[config.mk]
export PLATFORM = ihp-sg13g2
export DESIGN_NAME = multsigned_acc_array
export DESIGN_NICKNAME = d
export VERILOG_FILES = /design/src/rtl/multsigned_acc_array.sv
export SDC_FILE = /design/constraint.sdc
export NUM_CORES = 2
export LEC_CHECK = 0
export BUFFER_PORTS_ARGS = -buffer_cell sg13g2_buf_2
export CAP_MARGIN = 20
export CORE_MARGIN = 17
export CORE_UTILIZATION = 60
export DETAILED_ROUTE_END_ITERATION = 16
export PLACE_DENSITY = 0.79
export SETUP_SLACK_MARGIN = 0.5
export SLEW_MARGIN = 5
export SYNTH_ARGS = -nofsm -noshare
export SYNTH_HDL_FRONTEND = slang
export SYNTH_SLANG_ARGS = --single-unit
[constraint.sdc]
create_clock -name clk_i -period 5.2 [get_ports clk_i]
set_clock_uncertainty 0.2 [all_clocks]
set_input_delay 0.78 -clock clk_i [delete_from_list [all_inputs] [get_ports clk_i]]
set_output_delay 0.78 -clock clk_i [all_outputs]
set_load 0.1 [all_outputs]
[src/rtl/multsigned_acc_array.sv]
// Pipelined signed/unsigned multiply-accumulate array.
// Stage P registers one product per lane. Stage A adds it into a saturating
// per-lane accumulator. A finished group moves into output register O and
// waits there until the consumer takes it.
module multsigned_acc_array #(
    parameter int IN_SIZE_0  = 4,
    parameter int IN_SIZE_1  = 8,
    parameter int SIZE_ARRAY = 8,
    parameter int ACC_SIZE   = 20,
    parameter int CNT_SIZE   = 8
) (
    input  logic                  clk_i,
    input  logic                  rst_ni,
    input  logic                  valid_i,
    output logic                  ready_o,
    input  logic                  last_i,
    input  logic                  signed_i,
    input  logic [IN_SIZE_0-1:0]  in_0_i [0:SIZE_ARRAY-1],
    input  logic [IN_SIZE_1-1:0]  in_1_i [0:SIZE_ARRAY-1],
    output logic                  out_valid_o,
    input  logic                  out_ready_i,
    output logic [ACC_SIZE-1:0]   out_o  [0:SIZE_ARRAY-1],
    output logic [SIZE_ARRAY-1:0] sat_o,
    output logic [CNT_SIZE-1:0]   beats_o
);

    localparam int PW = IN_SIZE_0 + IN_SIZE_1;
    // The sum is one bit wider than the accumulator so that overflow shows up
    // as a disagreement between its top two bits.
    localparam int SW = ACC_SIZE + 1;
    localparam logic [CNT_SIZE-1:0] CNT_MAX     = {CNT_SIZE{1'b1}};
    localparam logic [ACC_SIZE-1:0] ACC_POS_MAX = {1'b0, {(ACC_SIZE-1){1'b1}}};
    localparam logic [ACC_SIZE-1:0] ACC_NEG_MIN = {1'b1, {(ACC_SIZE-1){1'b0}}};

    // A narrower accumulator could overflow the one-bit-wider sum in a single add.
    if (ACC_SIZE < IN_SIZE_0 + IN_SIZE_1 + 2) begin : g_acc_too_narrow
        $error("multsigned_acc_array: ACC_SIZE must be at least IN_SIZE_0+IN_SIZE_1+2");
    end

    // Stage P registers
    logic                p_vld_q,    p_vld_d;
    logic                p_last_q,   p_last_d;
    logic                p_signed_q, p_signed_d;
    logic [PW-1:0]       p_prod_q [0:SIZE_ARRAY-1];
    logic [PW-1:0]       p_prod_d [0:SIZE_ARRAY-1];

    // Stage A registers
    logic [ACC_SIZE-1:0] acc_q [0:SIZE_ARRAY-1];
    logic [ACC_SIZE-1:0] acc_d [0:SIZE_ARRAY-1];
    logic [SIZE_ARRAY-1:0] sat_q, sat_d;
    logic [CNT_SIZE-1:0] cnt_q, cnt_d;

    // Output register O
    logic                o_vld_q, o_vld_d;
    logic [ACC_SIZE-1:0] o_acc_q [0:SIZE_ARRAY-1];
    logic [ACC_SIZE-1:0] o_acc_d [0:SIZE_ARRAY-1];
    logic [SIZE_ARRAY-1:0] o_sat_q, o_sat_d;
    logic [CNT_SIZE-1:0] o_cnt_q, o_cnt_d;

    // Combinational datapath
    logic [PW-1:0]       opa_ext  [0:SIZE_ARRAY-1];
    logic [PW-1:0]       opb_ext  [0:SIZE_ARRAY-1];
    logic [PW-1:0]       prod_now [0:SIZE_ARRAY-1];
    logic [SW-1:0]       prod_ext [0:SIZE_ARRAY-1];
    logic [SW-1:0]       lane_sum [0:SIZE_ARRAY-1];
    logic [ACC_SIZE-1:0] acc_next [0:SIZE_ARRAY-1];
    logic [SIZE_ARRAY-1:0] clamp;
    logic [CNT_SIZE-1:0] cnt_inc;

    logic stall;
    logic accept;
    logic p_advance;

    // A last beat may only leave P once O is empty or is being drained in the
    // same cycle. Non-last beats never touch O, so they never wait.
    assign stall     = p_vld_q && p_last_q && o_vld_q && !out_ready_i;
    assign ready_o   = !p_vld_q || !stall;
    assign accept    = valid_i && ready_o;
    assign p_advance = p_vld_q && !stall;

    // Extend both operands to the full product width and multiply per lane.
    always_comb begin
        for (int i = 0; i < SIZE_ARRAY; i++) begin
            opa_ext[i]  = signed_i ? {{IN_SIZE_1{in_0_i[i][IN_SIZE_0-1]}}, in_0_i[i]}
                                   : {{IN_SIZE_1{1'b0}}, in_0_i[i]};
            opb_ext[i]  = signed_i ? {{IN_SIZE_0{in_1_i[i][IN_SIZE_1-1]}}, in_1_i[i]}
                                   : {{IN_SIZE_0{1'b0}}, in_1_i[i]};
            prod_now[i] = opa_ext[i] * opb_ext[i];
        end
    end

    // P loads on accept, empties when its beat moves on without a replacement,
    // and otherwise holds.
    always_comb begin
        p_vld_d    = p_vld_q;
        p_last_d   = p_last_q;
        p_signed_d = p_signed_q;
        p_prod_d   = p_prod_q;
        if (accept) begin
            p_vld_d    = 1'b1;
            p_last_d   = last_i;
            p_signed_d = signed_i;
            p_prod_d   = prod_now;
        end else if (p_advance) begin
            p_vld_d = 1'b0;
        end
    end

    // Add the registered product into each lane, then clamp on overflow.
    always_comb begin
        clamp = '0;
        for (int i = 0; i < SIZE_ARRAY; i++) begin
            prod_ext[i] = p_signed_q ? {{(SW-PW){p_prod_q[i][PW-1]}}, p_prod_q[i]}
                                     : {{(SW-PW){1'b0}}, p_prod_q[i]};
            lane_sum[i] = {acc_q[i][ACC_SIZE-1], acc_q[i]} + prod_ext[i];
            clamp[i]    = lane_sum[i][SW-1] ^ lane_sum[i][SW-2];
            if (clamp[i]) begin
                acc_next[i] = lane_sum[i][SW-1] ? ACC_NEG_MIN : ACC_POS_MAX;
            end else begin
                acc_next[i] = lane_sum[i][ACC_SIZE-1:0];
            end
        end
        cnt_inc = (cnt_q == CNT_MAX) ? cnt_q : cnt_q + 1'b1;
    end

    // A last beat hands the completed group to O and restarts the accumulator
    // from zero in the same edge. O empties when drained and nothing replaces it.
    always_comb begin
        acc_d   = acc_q;
        sat_d   = sat_q;
        cnt_d   = cnt_q;
        o_vld_d = o_vld_q && !out_ready_i;
        o_acc_d = o_acc_q;
        o_sat_d = o_sat_q;
        o_cnt_d = o_cnt_q;
        if (p_advance) begin
            if (p_last_q) begin
                o_vld_d = 1'b1;
                o_acc_d = acc_next;
                o_sat_d = sat_q | clamp;
                o_cnt_d = cnt_inc;
                for (int i = 0; i < SIZE_ARRAY; i++) begin
                    acc_d[i] = '0;
                end
                sat_d = '0;
                cnt_d = '0;
            end else begin
                acc_d = acc_next;
                sat_d = sat_q | clamp;
                cnt_d = cnt_inc;
            end
        end
    end

    // Product stage register.
    always_ff @(posedge clk_i or negedge rst_ni) begin
        if (!rst_ni) begin
            p_vld_q    <= 1'b0;
            p_last_q   <= 1'b0;
            p_signed_q <= 1'b0;
            for (int i = 0; i < SIZE_ARRAY; i++) begin
                p_prod_q[i] <= '0;
            end
        end else begin
            p_vld_q    <= p_vld_d;
            p_last_q   <= p_last_d;
            p_signed_q <= p_signed_d;
            p_prod_q   <= p_prod_d;
        end
    end

    // Accumulator, sticky saturation flags and beat counter.
    always_ff @(posedge clk_i or negedge rst_ni) begin
        if (!rst_ni) begin
            for (int i = 0; i < SIZE_ARRAY; i++) begin
                acc_q[i] <= '0;
            end
            sat_q <= '0;
            cnt_q <= '0;
        end else begin
            acc_q <= acc_d;
            sat_q <= sat_d;
            cnt_q <= cnt_d;
        end
    end

    // Output register holding one finished group.
    always_ff @(posedge clk_i or negedge rst_ni) begin
        if (!rst_ni) begin
            o_vld_q <= 1'b0;
            for (int i = 0; i < SIZE_ARRAY; i++) begin
                o_acc_q[i] <= '0;
            end
            o_sat_q <= '0;
            o_cnt_q <= '0;
        end else begin
            o_vld_q <= o_vld_d;
            o_acc_q <= o_acc_d;
            o_sat_q <= o_sat_d;
            o_cnt_q <= o_cnt_d;
        end
    end

    assign out_valid_o = o_vld_q;
    assign out_o       = o_acc_q;
    assign sat_o       = o_sat_q;
    assign beats_o     = o_cnt_q;

endmodule

[ihp-sg13g2_excerpts/config.mk]
# Some lines of ihp-sg13g2/config.mk
# A value set with ?= is a default, which the design's own settings replace.
export DONT_USE_CELLS += \
sg13g2_lgcp_1 \
sg13g2_sighold \
sg13g2_slgcp_1 \
sg13g2_dfrbp_2
export IO_PLACER_V ?= Metal2
export IO_PLACER_H ?= Metal3
export CORE_MARGIN ?= 17.5
export PLACE_DENSITY ?= 0.65
export MIN_ROUTING_LAYER    ?= Metal2
export MAX_ROUTING_LAYER    ?= Metal5
[ihp-sg13g2_excerpts/tech.lef]
# Some lines of ihp-sg13g2/lef/sg13g2_tech.lef
LAYER Metal1
  TYPE ROUTING ;
  DIRECTION HORIZONTAL ;
  PITCH 0.42 ;
  WIDTH 0.16 ;
END Metal1
LAYER Metal2
  TYPE ROUTING ;
  DIRECTION VERTICAL ;
  PITCH 0.48 ;
  WIDTH 0.20 ;
END Metal2
LAYER Metal3
  TYPE ROUTING ;
  DIRECTION HORIZONTAL ;
  PITCH 0.42 ;
  WIDTH 0.20 ;
END Metal3
LAYER Metal4
  TYPE ROUTING ;
  DIRECTION VERTICAL ;
  PITCH 0.48 ;
  WIDTH 0.20 ;
END Metal4
LAYER Metal5
  TYPE ROUTING ;
  DIRECTION HORIZONTAL ;
  PITCH 0.42 ;
  WIDTH 0.20 ;
END Metal5
# Some lines of ihp-sg13g2/lef/sg13g2_stdcell.lef
SITE CoreSite
  CLASS CORE ;
  SIZE 0.48 BY 3.78 ;
END CoreSite
[ihp-sg13g2_excerpts/setRC.tcl]
# Some lines of ihp-sg13g2/setRC.tcl
# kohm/um and pF/um, for estimates until the routed wires are extracted.
set_layer_rc -layer Metal2 -resistance 2.53519E-03 -capacitance 1.69121E-04
set_layer_rc -layer Metal3 -resistance 1.54329E-03 -capacitance 1.82832E-04
set_layer_rc -layer Metal4 -resistance 6.31424E-04 -capacitance 1.66454E-04
set_layer_rc -layer Metal5 -resistance 6.84051E-04 -capacitance 8.57431E-05
set_wire_rc -signal -resistance 2.07259E-03 -capacitance 1.73072E-04
set_wire_rc -clock -resistance 2.48603E-03 -capacitance 1.44812E-04
[ihp-sg13g2_excerpts/cells.lib]
/* An excerpt, not the whole library; the values are those that the flow read. Cells: for some kinds
   of gate, the type with the most instances after synthesis. Some cells of the worst setup path
   after layout are included. Delay tables are given for some arcs of that path. Of an arc's
   conditions, only those that set its delay on the path are kept. Other cells, attributes and
   tables are omitted. */
/* ihp-sg13g2/lib/sg13g2_stdcell_typ_1p20V_25C.lib */
library (sg13g2_stdcell_typ_1p20V_25C) {
  delay_model : table_lookup;
  capacitive_load_unit (1,pf);
  leakage_power_unit : "1pW";
  time_unit : "1ns";
  voltage_unit : "1V";
  input_threshold_pct_fall : 50;
  input_threshold_pct_rise : 50;
  nom_temperature : 25;
  nom_voltage : 1.2;
  output_threshold_pct_fall : 50;
  output_threshold_pct_rise : 50;
  slew_lower_threshold_pct_fall : 20;
  slew_lower_threshold_pct_rise : 20;
  slew_upper_threshold_pct_fall : 80;
  slew_upper_threshold_pct_rise : 80;
  operating_conditions (sg13g2_stdcell_typ_1p20V_25C) {
    process : 1;
    temperature : 25;
    voltage : 1.2;
  }
  lu_table_template (TIMING_DELAY_7x7ds1) {
    variable_1 : input_net_transition;
    variable_2 : total_output_net_capacitance;
  }
  cell (sg13g2_a21oi_1) {
    area : 9.072;
    cell_leakage_power : 114.477;
    pin (Y) {
      direction : "output";
      function : "!((A1*A2)+B1)";
      max_capacitance : 0.3;
    }
    pin (A1) {
      direction : "input";
      capacitance : 0.00301392;
      rise_capacitance : 0.00298592;
      fall_capacitance : 0.00304192;
    }
    pin (A2) {
      direction : "input";
      capacitance : 0.00304949;
      rise_capacitance : 0.00309582;
      fall_capacitance : 0.00300316;
    }
    pin (B1) {
      direction : "input";
      capacitance : 0.00287829;
      rise_capacitance : 0.0029488;
      fall_capacitance : 0.00280779;
    }
  }
  cell (sg13g2_a221oi_1) {
    area : 14.5152;
    pin (Y) {
      direction : "output";
      function : "!((A1*A2)+(B1*B2)+C1)";
      max_capacitance : 0.3;
      timing () {
        related_pin : "B2";
        timing_sense : negative_unate;
        timing_type : combinational;
        when : "(A1 * !A2 * B1 * !C1)";
        cell_fall (TIMING_DELAY_7x7ds1) {
          index_1 ("0.0186, 0.0966, 0.174, 0.3294, 0.6408, 1.263, 2.5074");
          index_2 ("0.001, 0.0234, 0.039, 0.0648, 0.108, 0.18, 0.3");
          values ( \
            "0.0498867, 0.144557, 0.208951, 0.315094, 0.492748, 0.787983, 1.27972", \
            "0.0800068, 0.18212, 0.247017, 0.353326, 0.530963, 0.826473, 1.31815", \
            "0.100425, 0.214726, 0.282057, 0.389489, 0.567224, 0.862767, 1.35506", \
            "0.129374, 0.268733, 0.343758, 0.457696, 0.638548, 0.934714, 1.42675", \
            "0.1694, 0.353987, 0.444873, 0.575019, 0.771857, 1.07811, 1.5724", \
            "0.220905, 0.479876, 0.597688, 0.762222, 0.994104, 1.3355, 1.85523", \
            "0.286116, 0.650508, 0.818112, 1.03769, 1.33628, 1.75066, 2.34459" \
          );
        }
      }
    }
    pin (A1) {
      direction : "input";
      capacitance : 0.00296655;
      rise_capacitance : 0.00294125;
      fall_capacitance : 0.00299185;
    }
    pin (A2) {
      direction : "input";
      capacitance : 0.00300247;
      rise_capacitance : 0.00305076;
      fall_capacitance : 0.00295419;
    }
    pin (B1) {
      direction : "input";
      capacitance : 0.00292453;
      rise_capacitance : 0.00291621;
      fall_capacitance : 0.00293285;
    }
    pin (B2) {
      direction : "input";
      capacitance : 0.00302059;
      rise_capacitance : 0.00308525;
      fall_capacitance : 0.00295594;
    }
    pin (C1) {
      direction : "input";
      capacitance : 0.0028559;
      rise_capacitance : 0.00293337;
      fall_capacitance : 0.00277843;
    }
  }
  cell (sg13g2_buf_1) {
    area : 7.2576;
    cell_leakage_power : 110.317;
    pin (X) {
      direction : "output";
      function : "A";
      max_capacitance : 0.3;
    }
    pin (A) {
      direction : "input";
      capacitance : 0.00226339;
      rise_capacitance : 0.00229273;
      fall_capacitance : 0.00223405;
    }
  }
  cell (sg13g2_nand2_1) {
    area : 7.2576;
    cell_leakage_power : 81.2456;
    pin (Y) {
      direction : "output";
      function : "!(A*B)";
      max_capacitance : 0.3;
    }
    pin (A) {
      direction : "input";
      capacitance : 0.00288593;
      rise_capacitance : 0.00292764;
      fall_capacitance : 0.00284422;
    }
    pin (B) {
      direction : "input";
      capacitance : 0.00297812;
      rise_capacitance : 0.00309603;
      fall_capacitance : 0.0028602;
    }
  }
  cell (sg13g2_nor2b_2) {
    area : 12.7008;
    pin (Y) {
      direction : "output";
      function : "!(A+!B_N)";
      max_capacitance : 0.6;
      timing () {
        related_pin : "B_N";
        timing_sense : positive_unate;
        timing_type : combinational;
        cell_rise (TIMING_DELAY_7x7ds1) {
          index_1 ("0.0186, 0.0966, 0.174, 0.3294, 0.6408, 1.263, 2.5074");
          index_2 ("0.001, 0.0468, 0.078, 0.1296, 0.216, 0.36, 0.6");
          values ( \
            "0.0785573, 0.213982, 0.30378, 0.452294, 0.700361, 1.11411, 1.80351", \
            "0.116584, 0.252127, 0.34221, 0.490906, 0.739416, 1.15316, 1.84362", \
            "0.14183, 0.278166, 0.368214, 0.51686, 0.765546, 1.17908, 1.86885", \
            "0.178896, 0.316831, 0.406917, 0.555457, 0.803968, 1.21797, 1.90772", \
            "0.230183, 0.372619, 0.462722, 0.611102, 0.859727, 1.27363, 1.96328", \
            "0.299348, 0.451771, 0.541562, 0.690273, 0.938432, 1.35275, 2.04218", \
            "0.39223, 0.563752, 0.653312, 0.801278, 1.05065, 1.46385, 2.15312" \
          );
        }
      }
    }
    pin (A) {
      direction : "input";
      capacitance : 0.00567165;
      rise_capacitance : 0.00582798;
      fall_capacitance : 0.00551533;
    }
    pin (B_N) {
      direction : "input";
      capacitance : 0.00268047;
      rise_capacitance : 0.00272502;
      fall_capacitance : 0.00263592;
    }
  }
  cell (sg13g2_o21ai_1) {
    area : 9.072;
    cell_leakage_power : 126.64;
    pin (Y) {
      direction : "output";
      function : "!((A1+A2)*B1)";
      max_capacitance : 0.3;
      timing () {
        related_pin : "A2";
        timing_sense : negative_unate;
        timing_type : combinational;
        cell_rise (TIMING_DELAY_7x7ds1) {
          index_1 ("0.0186, 0.0966, 0.174, 0.3294, 0.6408, 1.263, 2.5074");
          index_2 ("0.001, 0.0234, 0.039, 0.0648, 0.108, 0.18, 0.3");
          values ( \
            "0.0584838, 0.216364, 0.323736, 0.501108, 0.797254, 1.29094, 2.11355", \
            "0.0878974, 0.251992, 0.359716, 0.537206, 0.834034, 1.32767, 2.1505", \
            "0.108542, 0.286795, 0.394957, 0.572486, 0.869307, 1.3633, 2.186", \
            "0.138326, 0.351492, 0.466028, 0.646014, 0.942668, 1.43697, 2.25916", \
            "0.182284, 0.454787, 0.590403, 0.787454, 1.09313, 1.58775, 2.4096", \
            "0.246029, 0.602823, 0.773941, 1.01491, 1.36082, 1.8818, 2.7062", \
            "0.341258, 0.812032, 1.03885, 1.34698, 1.78162, 2.39048, 3.28783" \
          );
        }
      }
    }
    pin (A1) {
      direction : "input";
      capacitance : 0.00337155;
      rise_capacitance : 0.00346418;
      fall_capacitance : 0.00327892;
    }
    pin (A2) {
      direction : "input";
      capacitance : 0.0033406;
      rise_capacitance : 0.00352754;
      fall_capacitance : 0.00315366;
    }
    pin (B1) {
      direction : "input";
      capacitance : 0.00320963;
      rise_capacitance : 0.00329962;
      fall_capacitance : 0.00311964;
    }
  }
  cell (sg13g2_xnor2_1) {
    area : 14.5152;
    cell_leakage_power : 194.767;
    pin (Y) {
      direction : "output";
      function : "!(A^B)";
      max_capacitance : 0.3;
    }
    pin (A) {
      direction : "input";
      capacitance : 0.00562179;
      rise_capacitance : 0.00565498;
      fall_capacitance : 0.0055886;
    }
    pin (B) {
      direction : "input";
      capacitance : 0.00508831;
      rise_capacitance : 0.00510961;
      fall_capacitance : 0.00506701;
    }
  }
}
==> Cells and area after synthesis, for the excerpt's cell types <==
{ "synth_cells_by_type": {"columns": ["cell", "n", "area_um2"], "rows": [
  ["nand2_1", 893, 6481.0],
  ["o21ai_1", 782, 7094.3],
  ["xnor2_1", 581, 8433.3],
  ["buf_1", 573, 4158.6],
  ["a21oi_1", 489, 4436.2],
  ["a221oi_1", 64, 929.0],
  ["nor2b_2", 2, 25.4],
  ["types not in the excerpt (32)", 2878, 47316.3],
  ["total", 6262, 78874.2]
]} }

==> Cell delays on the worst setup path of the routed design <==
Extracted parasitics: loads include the wires, and delays are computed at the effective capacitance, not at the whole load.
{ "layout_launch": {"path_type": "register -> register", "launch_clock_arrival_ns": 0.3310} }
{ "layout_path_arcs": {"columns": ["cell", "arc", "edge_in_out", "wire_delay_in_ns", "in_slew_ns", "fanout", "output_load_pF", "arc_delay_ns"], "rows": [
  ["dfrbpq_1", "CLK->Q", "rise->rise", 0.0000, 0.0242, 6, 0.0333, 0.2514],
  ["a22oi_1", "B2->Y", "rise->fall", 0.0006, 0.1404, 2, 0.0107, 0.1210],
  ["nor3_2", "B->Y", "fall->rise", 0.0001, 0.1020, 3, 0.0119, 0.1401],
  ["o21ai_1", "A2->Y", "rise->fall", 0.0001, 0.1124, 1, 0.0093, 0.1057],
  ["a21oi_2", "A2->Y", "fall->rise", 0.0001, 0.0768, 5, 0.0266, 0.1488],
  ["a221oi_1", "B2->Y", "rise->fall", 0.0005, 0.1338, 3, 0.0133, 0.1492],
  ["nor4_1", "C->Y", "fall->rise", 0.0001, 0.1266, 1, 0.0077, 0.2099],
  ["nor4_2", "C->Y", "rise->fall", 0.0001, 0.1901, 2, 0.0124, 0.0982],
  ["a21oi_1", "A1->Y", "fall->rise", 0.0001, 0.0642, 7, 0.0397, 0.2914],
  ["and2_1", "A->X", "rise->rise", 0.0010, 0.3447, 2, 0.0066, 0.1697],
  ["nand2b_1", "A_N->Y", "rise->rise", 0.0000, 0.0490, 4, 0.0207, 0.1228],
  ["nor2b_2", "B_N->Y", "rise->rise", 0.0002, 0.1032, 3, 0.0121, 0.1515],
  ["nand3_1", "C->Y", "rise->fall", 0.0001, 0.0796, 5, 0.0233, 0.2160],
  ["nor3_1", "C->Y", "fall->rise", 0.0002, 0.2128, 8, 0.0384, 0.4630],
  ["buf_1", "A->X", "rise->rise", 0.0004, 0.5029, 8, 0.0451, 0.2877],
  ["buf_1", "A->X", "rise->rise", 0.0019, 0.1904, 7, 0.0378, 0.2142],
  ["a21oi_1", "B1->Y", "rise->fall", 0.0001, 0.1600, 2, 0.0112, 0.0970],
  ["o21ai_1", "A2->Y", "fall->rise", 0.0001, 0.1051, 1, 0.0054, 0.1228]
]} }
{ "layout_path_end": {"t_arrival_ns": 3.6977, "required_time_ns": 5.1935, "setup_slack_ns": 1.4958} }

==> results.cfg <==
[synthesis]
synth-warning-count = 1
yosysUniqueCellTypes = 39
netlist_instances = 6262
post_synthesis_net_count = 6364
syn_avg_cell_area_um2 = 12.6
post_synth_instance_area_mm2 = 0.0789
synth_flop_cell = dfrbpq_1
synth_seq_cells = 452
ys_seq_area_frac = 0.281

[routing]
detailedRoute.firstIterationViolations = 2454
drt_pre_antenna_iters = 5
route.detailed.drc = 0
antenna_left = 0
routed-via-count = 40300
wirelength_um = 157000
routed_via_density = 6.46
wire_per_inst_um = 25.1

[power]
p_sw_frac = 0.386
powerDensity_mw_per_mm2 = 229
total_switching_power_mw = 7.10
internal-power_mw = 11.3
cellLeakagePower_nw = 3520
power_frac_clock = 0.183
power.sequential.fraction = 0.400
comb_power_share = 0.417
worst_case_vdd_ir_drop_uv = 5150

[setup_path]
worst-endpoint-arrival_ns = 3.70
critPathLaunchType = flip-flop
critPathCaptureType = flip-flop
worst-setup-path-type = reg2reg
timing.critical_path.required_ns = 5.19
worst-path-max-fanout = 8
setup.reg_to_reg.worst_slack_ns = 1.50

[clock_network]
worst_skew_pair.late_latency_ns = 0.33
clk_pin_slew_ns = 0.02
tritoncts_num_sinks = 452
cts_tree = built
post_cts_hold_buffer_count = 0
cts_max_level = 4
clockBufferDepth = 3
post_cts_resized = 0
cts_buffers = 74
post_cts.repair.setup_buffers = 0
cts_root_buf = buf_16

[global_route]
via_count_of_the_first_global_routing_pass = 38900
grt_usage = 0.125
largest_net_degree_at_the_start_of_global_routing = 17
global_route.overflow_total = 0
grt_first_pass_wirelength_um = 248000
antenna_found_initial = 0

[floorplanning]
die_width_um = 397
start_util = 0.607
tapCellCount = 0
floorplan.die.height_um = 397
design.die.area_mm2 = 0.157
boundaryPins = 280
core_area_mm2 = 0.130
floorplan.rows = 95

[sta]
setup_viol = 0
timing.hold.ws_ns = 0.0782
rsz0062_at_grt = no
achievable-frequency_mhz = 270
min_period_ns = 3.70
drv_fanout = 1
timing_worst_slew_pin_value_ns = 0.530
final.period_utilization = 0.712
normalized_max_slew_margin = 0.789
finalHoldViolCount = 0
totalNegativeSetupSlack_ns = 0
slew_viol_final = 0

[cells_and_area]
fill_cells = 7006
most_frequent_standard_cell_in_the_layout_excluding_fill_and_tap_cells = nand2_1
finish.net_count = 6334
share_of_cells_above_drive_strength_1 = 0.0673
area.growth.synth_to_final_pct = 2.11
final_cell_mix = nand2_1, o21ai_1, xnor2_1
num_antenna_cells = 0
multi_input_comb_area_mm2 = 0.0474
layout.area.seq_mm2 = 0.0221

[place]
placement.io_buffers = 279
post-dp-hpwl_um = 126000
routability_cong = 0.545

[worst_hold_path]
timing.hold.worst.class = reg2reg

[run_status]
violations = fanout limit
run_status = finished with violations

[flow_run]
timing.max_cap.violations = 0
[power by group through the flow]
stage / registers, mW / logic, mW / clock network, mW
after floorplan: 8.60 / 4.94 / 0
after global placement: 7.35 / 7.45 / 0
after detailed placement: 7.39 / 7.61 / 0
after CTS: 7.37 / 7.66 / 3.38
after global routing: 7.50 / 8.31 / 3.52
final: 7.36 / 7.69 / 3.37
[cells by family (layout without fill, tap and decap cells)]
group                     Yosys count  after routing  synth area share
and+or+nand+nor                  2192           2192             0.231
AOI/OAI and AO/OA                1621           1621             0.201
buffers and inverters            1099           1075             0.118
xor gates and xnor gates          821            821             0.151
DFF                               452            452             0.281
muxes                              77             77            0.0177
[cell usage after synthesis, types with 129 or more instances]
cell | instances | area share
a21oi_1 | 489 | 0.056
xor2_1 | 240 | 0.044
buf_1 | 573 | 0.053
nand2_1 | 893 | 0.082
a21o_1 | 129 | 0.021
inv_1 | 243 | 0.017
nand3_1 | 133 | 0.015
o21ai_1 | 782 | 0.090
and2_1 | 135 | 0.016
xnor2_1 | 581 | 0.11
buf_2 | 154 | 0.018
dfrbpq_1 | 452 | 0.28
nor2_1 | 423 | 0.039
a22oi_1 | 134 | 0.018
[layout make-up]
class | count | area share
timing repair buffer | 749 | 0.0738
clock inverter | 1 | 0.000135
multi-input combinational | 4711 | 0.589
clock buffer | 81 | 0.0456
inverter | 244 | 0.0165
sequential | 452 | 0.275
[stage by stage]
stage / utilization / area (µm²) / power, mW / setup slack (ns) / cells
finish: 0.620 / 80500 / 18.4 / 1.50 / 6238
global route: 0.620 / 80500 / 19.3 / 1.22 / 6238
CTS: 0.620 / 80500 / 18.4 / 1.53 / 6238
detailed placement: 0.591 / 76900 / 15.0 / 1.24 / 6156
global placement: 0.591 / 76900 / 14.8 / 1.36 / 6156
floorplan: - / 78900 / 13.5 / 1.99 / 6262
[state kept, by name, summed over array words and instances, names as in the netlist]
signal / flops
p_vld_q: 1
beats_o: 8
out_o: 160
cnt_q: 8
out_valid_o: 1
p_last_q: 1
p_prod_q: 96
acc_q: 160
sat_o: 8
sat_q: 8
p_signed_q: 1
[metal layers]
layer   track usage  vias to the layer above  part of all wire  wire length, µm
Metal1            -                    20800                 -                -
Metal5            0                        -           0.00043               67
Metal4      0.00196                        6             0.041             6450
Metal3        0.212                     1215              0.47            73600
Metal2        0.295                    18300              0.49            76700
[path summary, 6_finish.rpt]
| check | startpoint | end | depth (start not counted) |
|---|---|---|---|
| worst max-delay path | p_prod_q[60] | acc_q[102] | 17 |
| worst min-delay path | out_o[102] | out_o[102] | 2 |
| worst max register to register | p_prod_q[60] | acc_q[102] | 17 |
| worst min register to register | out_o[102] | out_o[102] | 2 |
| max in group asynchronous | rst_ni | beats_o[5] | 6 |
| min in group asynchronous | rst_ni | out_o[118] | 1 |
[critical path, stage by stage, from the launching register on]
cell and delay (ns):
dfrbpq_1 0.25, a22oi_1 0.12, nor3_2 0.14, o21ai_1 0.11
a21oi_2 0.15, a221oi_1 0.15, nor4_1 0.21, nor4_2 0.10
a21oi_1 0.29, and2_1 0.17, nand2b_1 0.12, nor2b_2 0.15
nand3_1 0.22, nor3_1 0.46, buf_1 0.29, buf_1 0.21
a21oi_1 0.10, o21ai_1 0.12
Note: power is estimated with default switching activity, not from simulation.
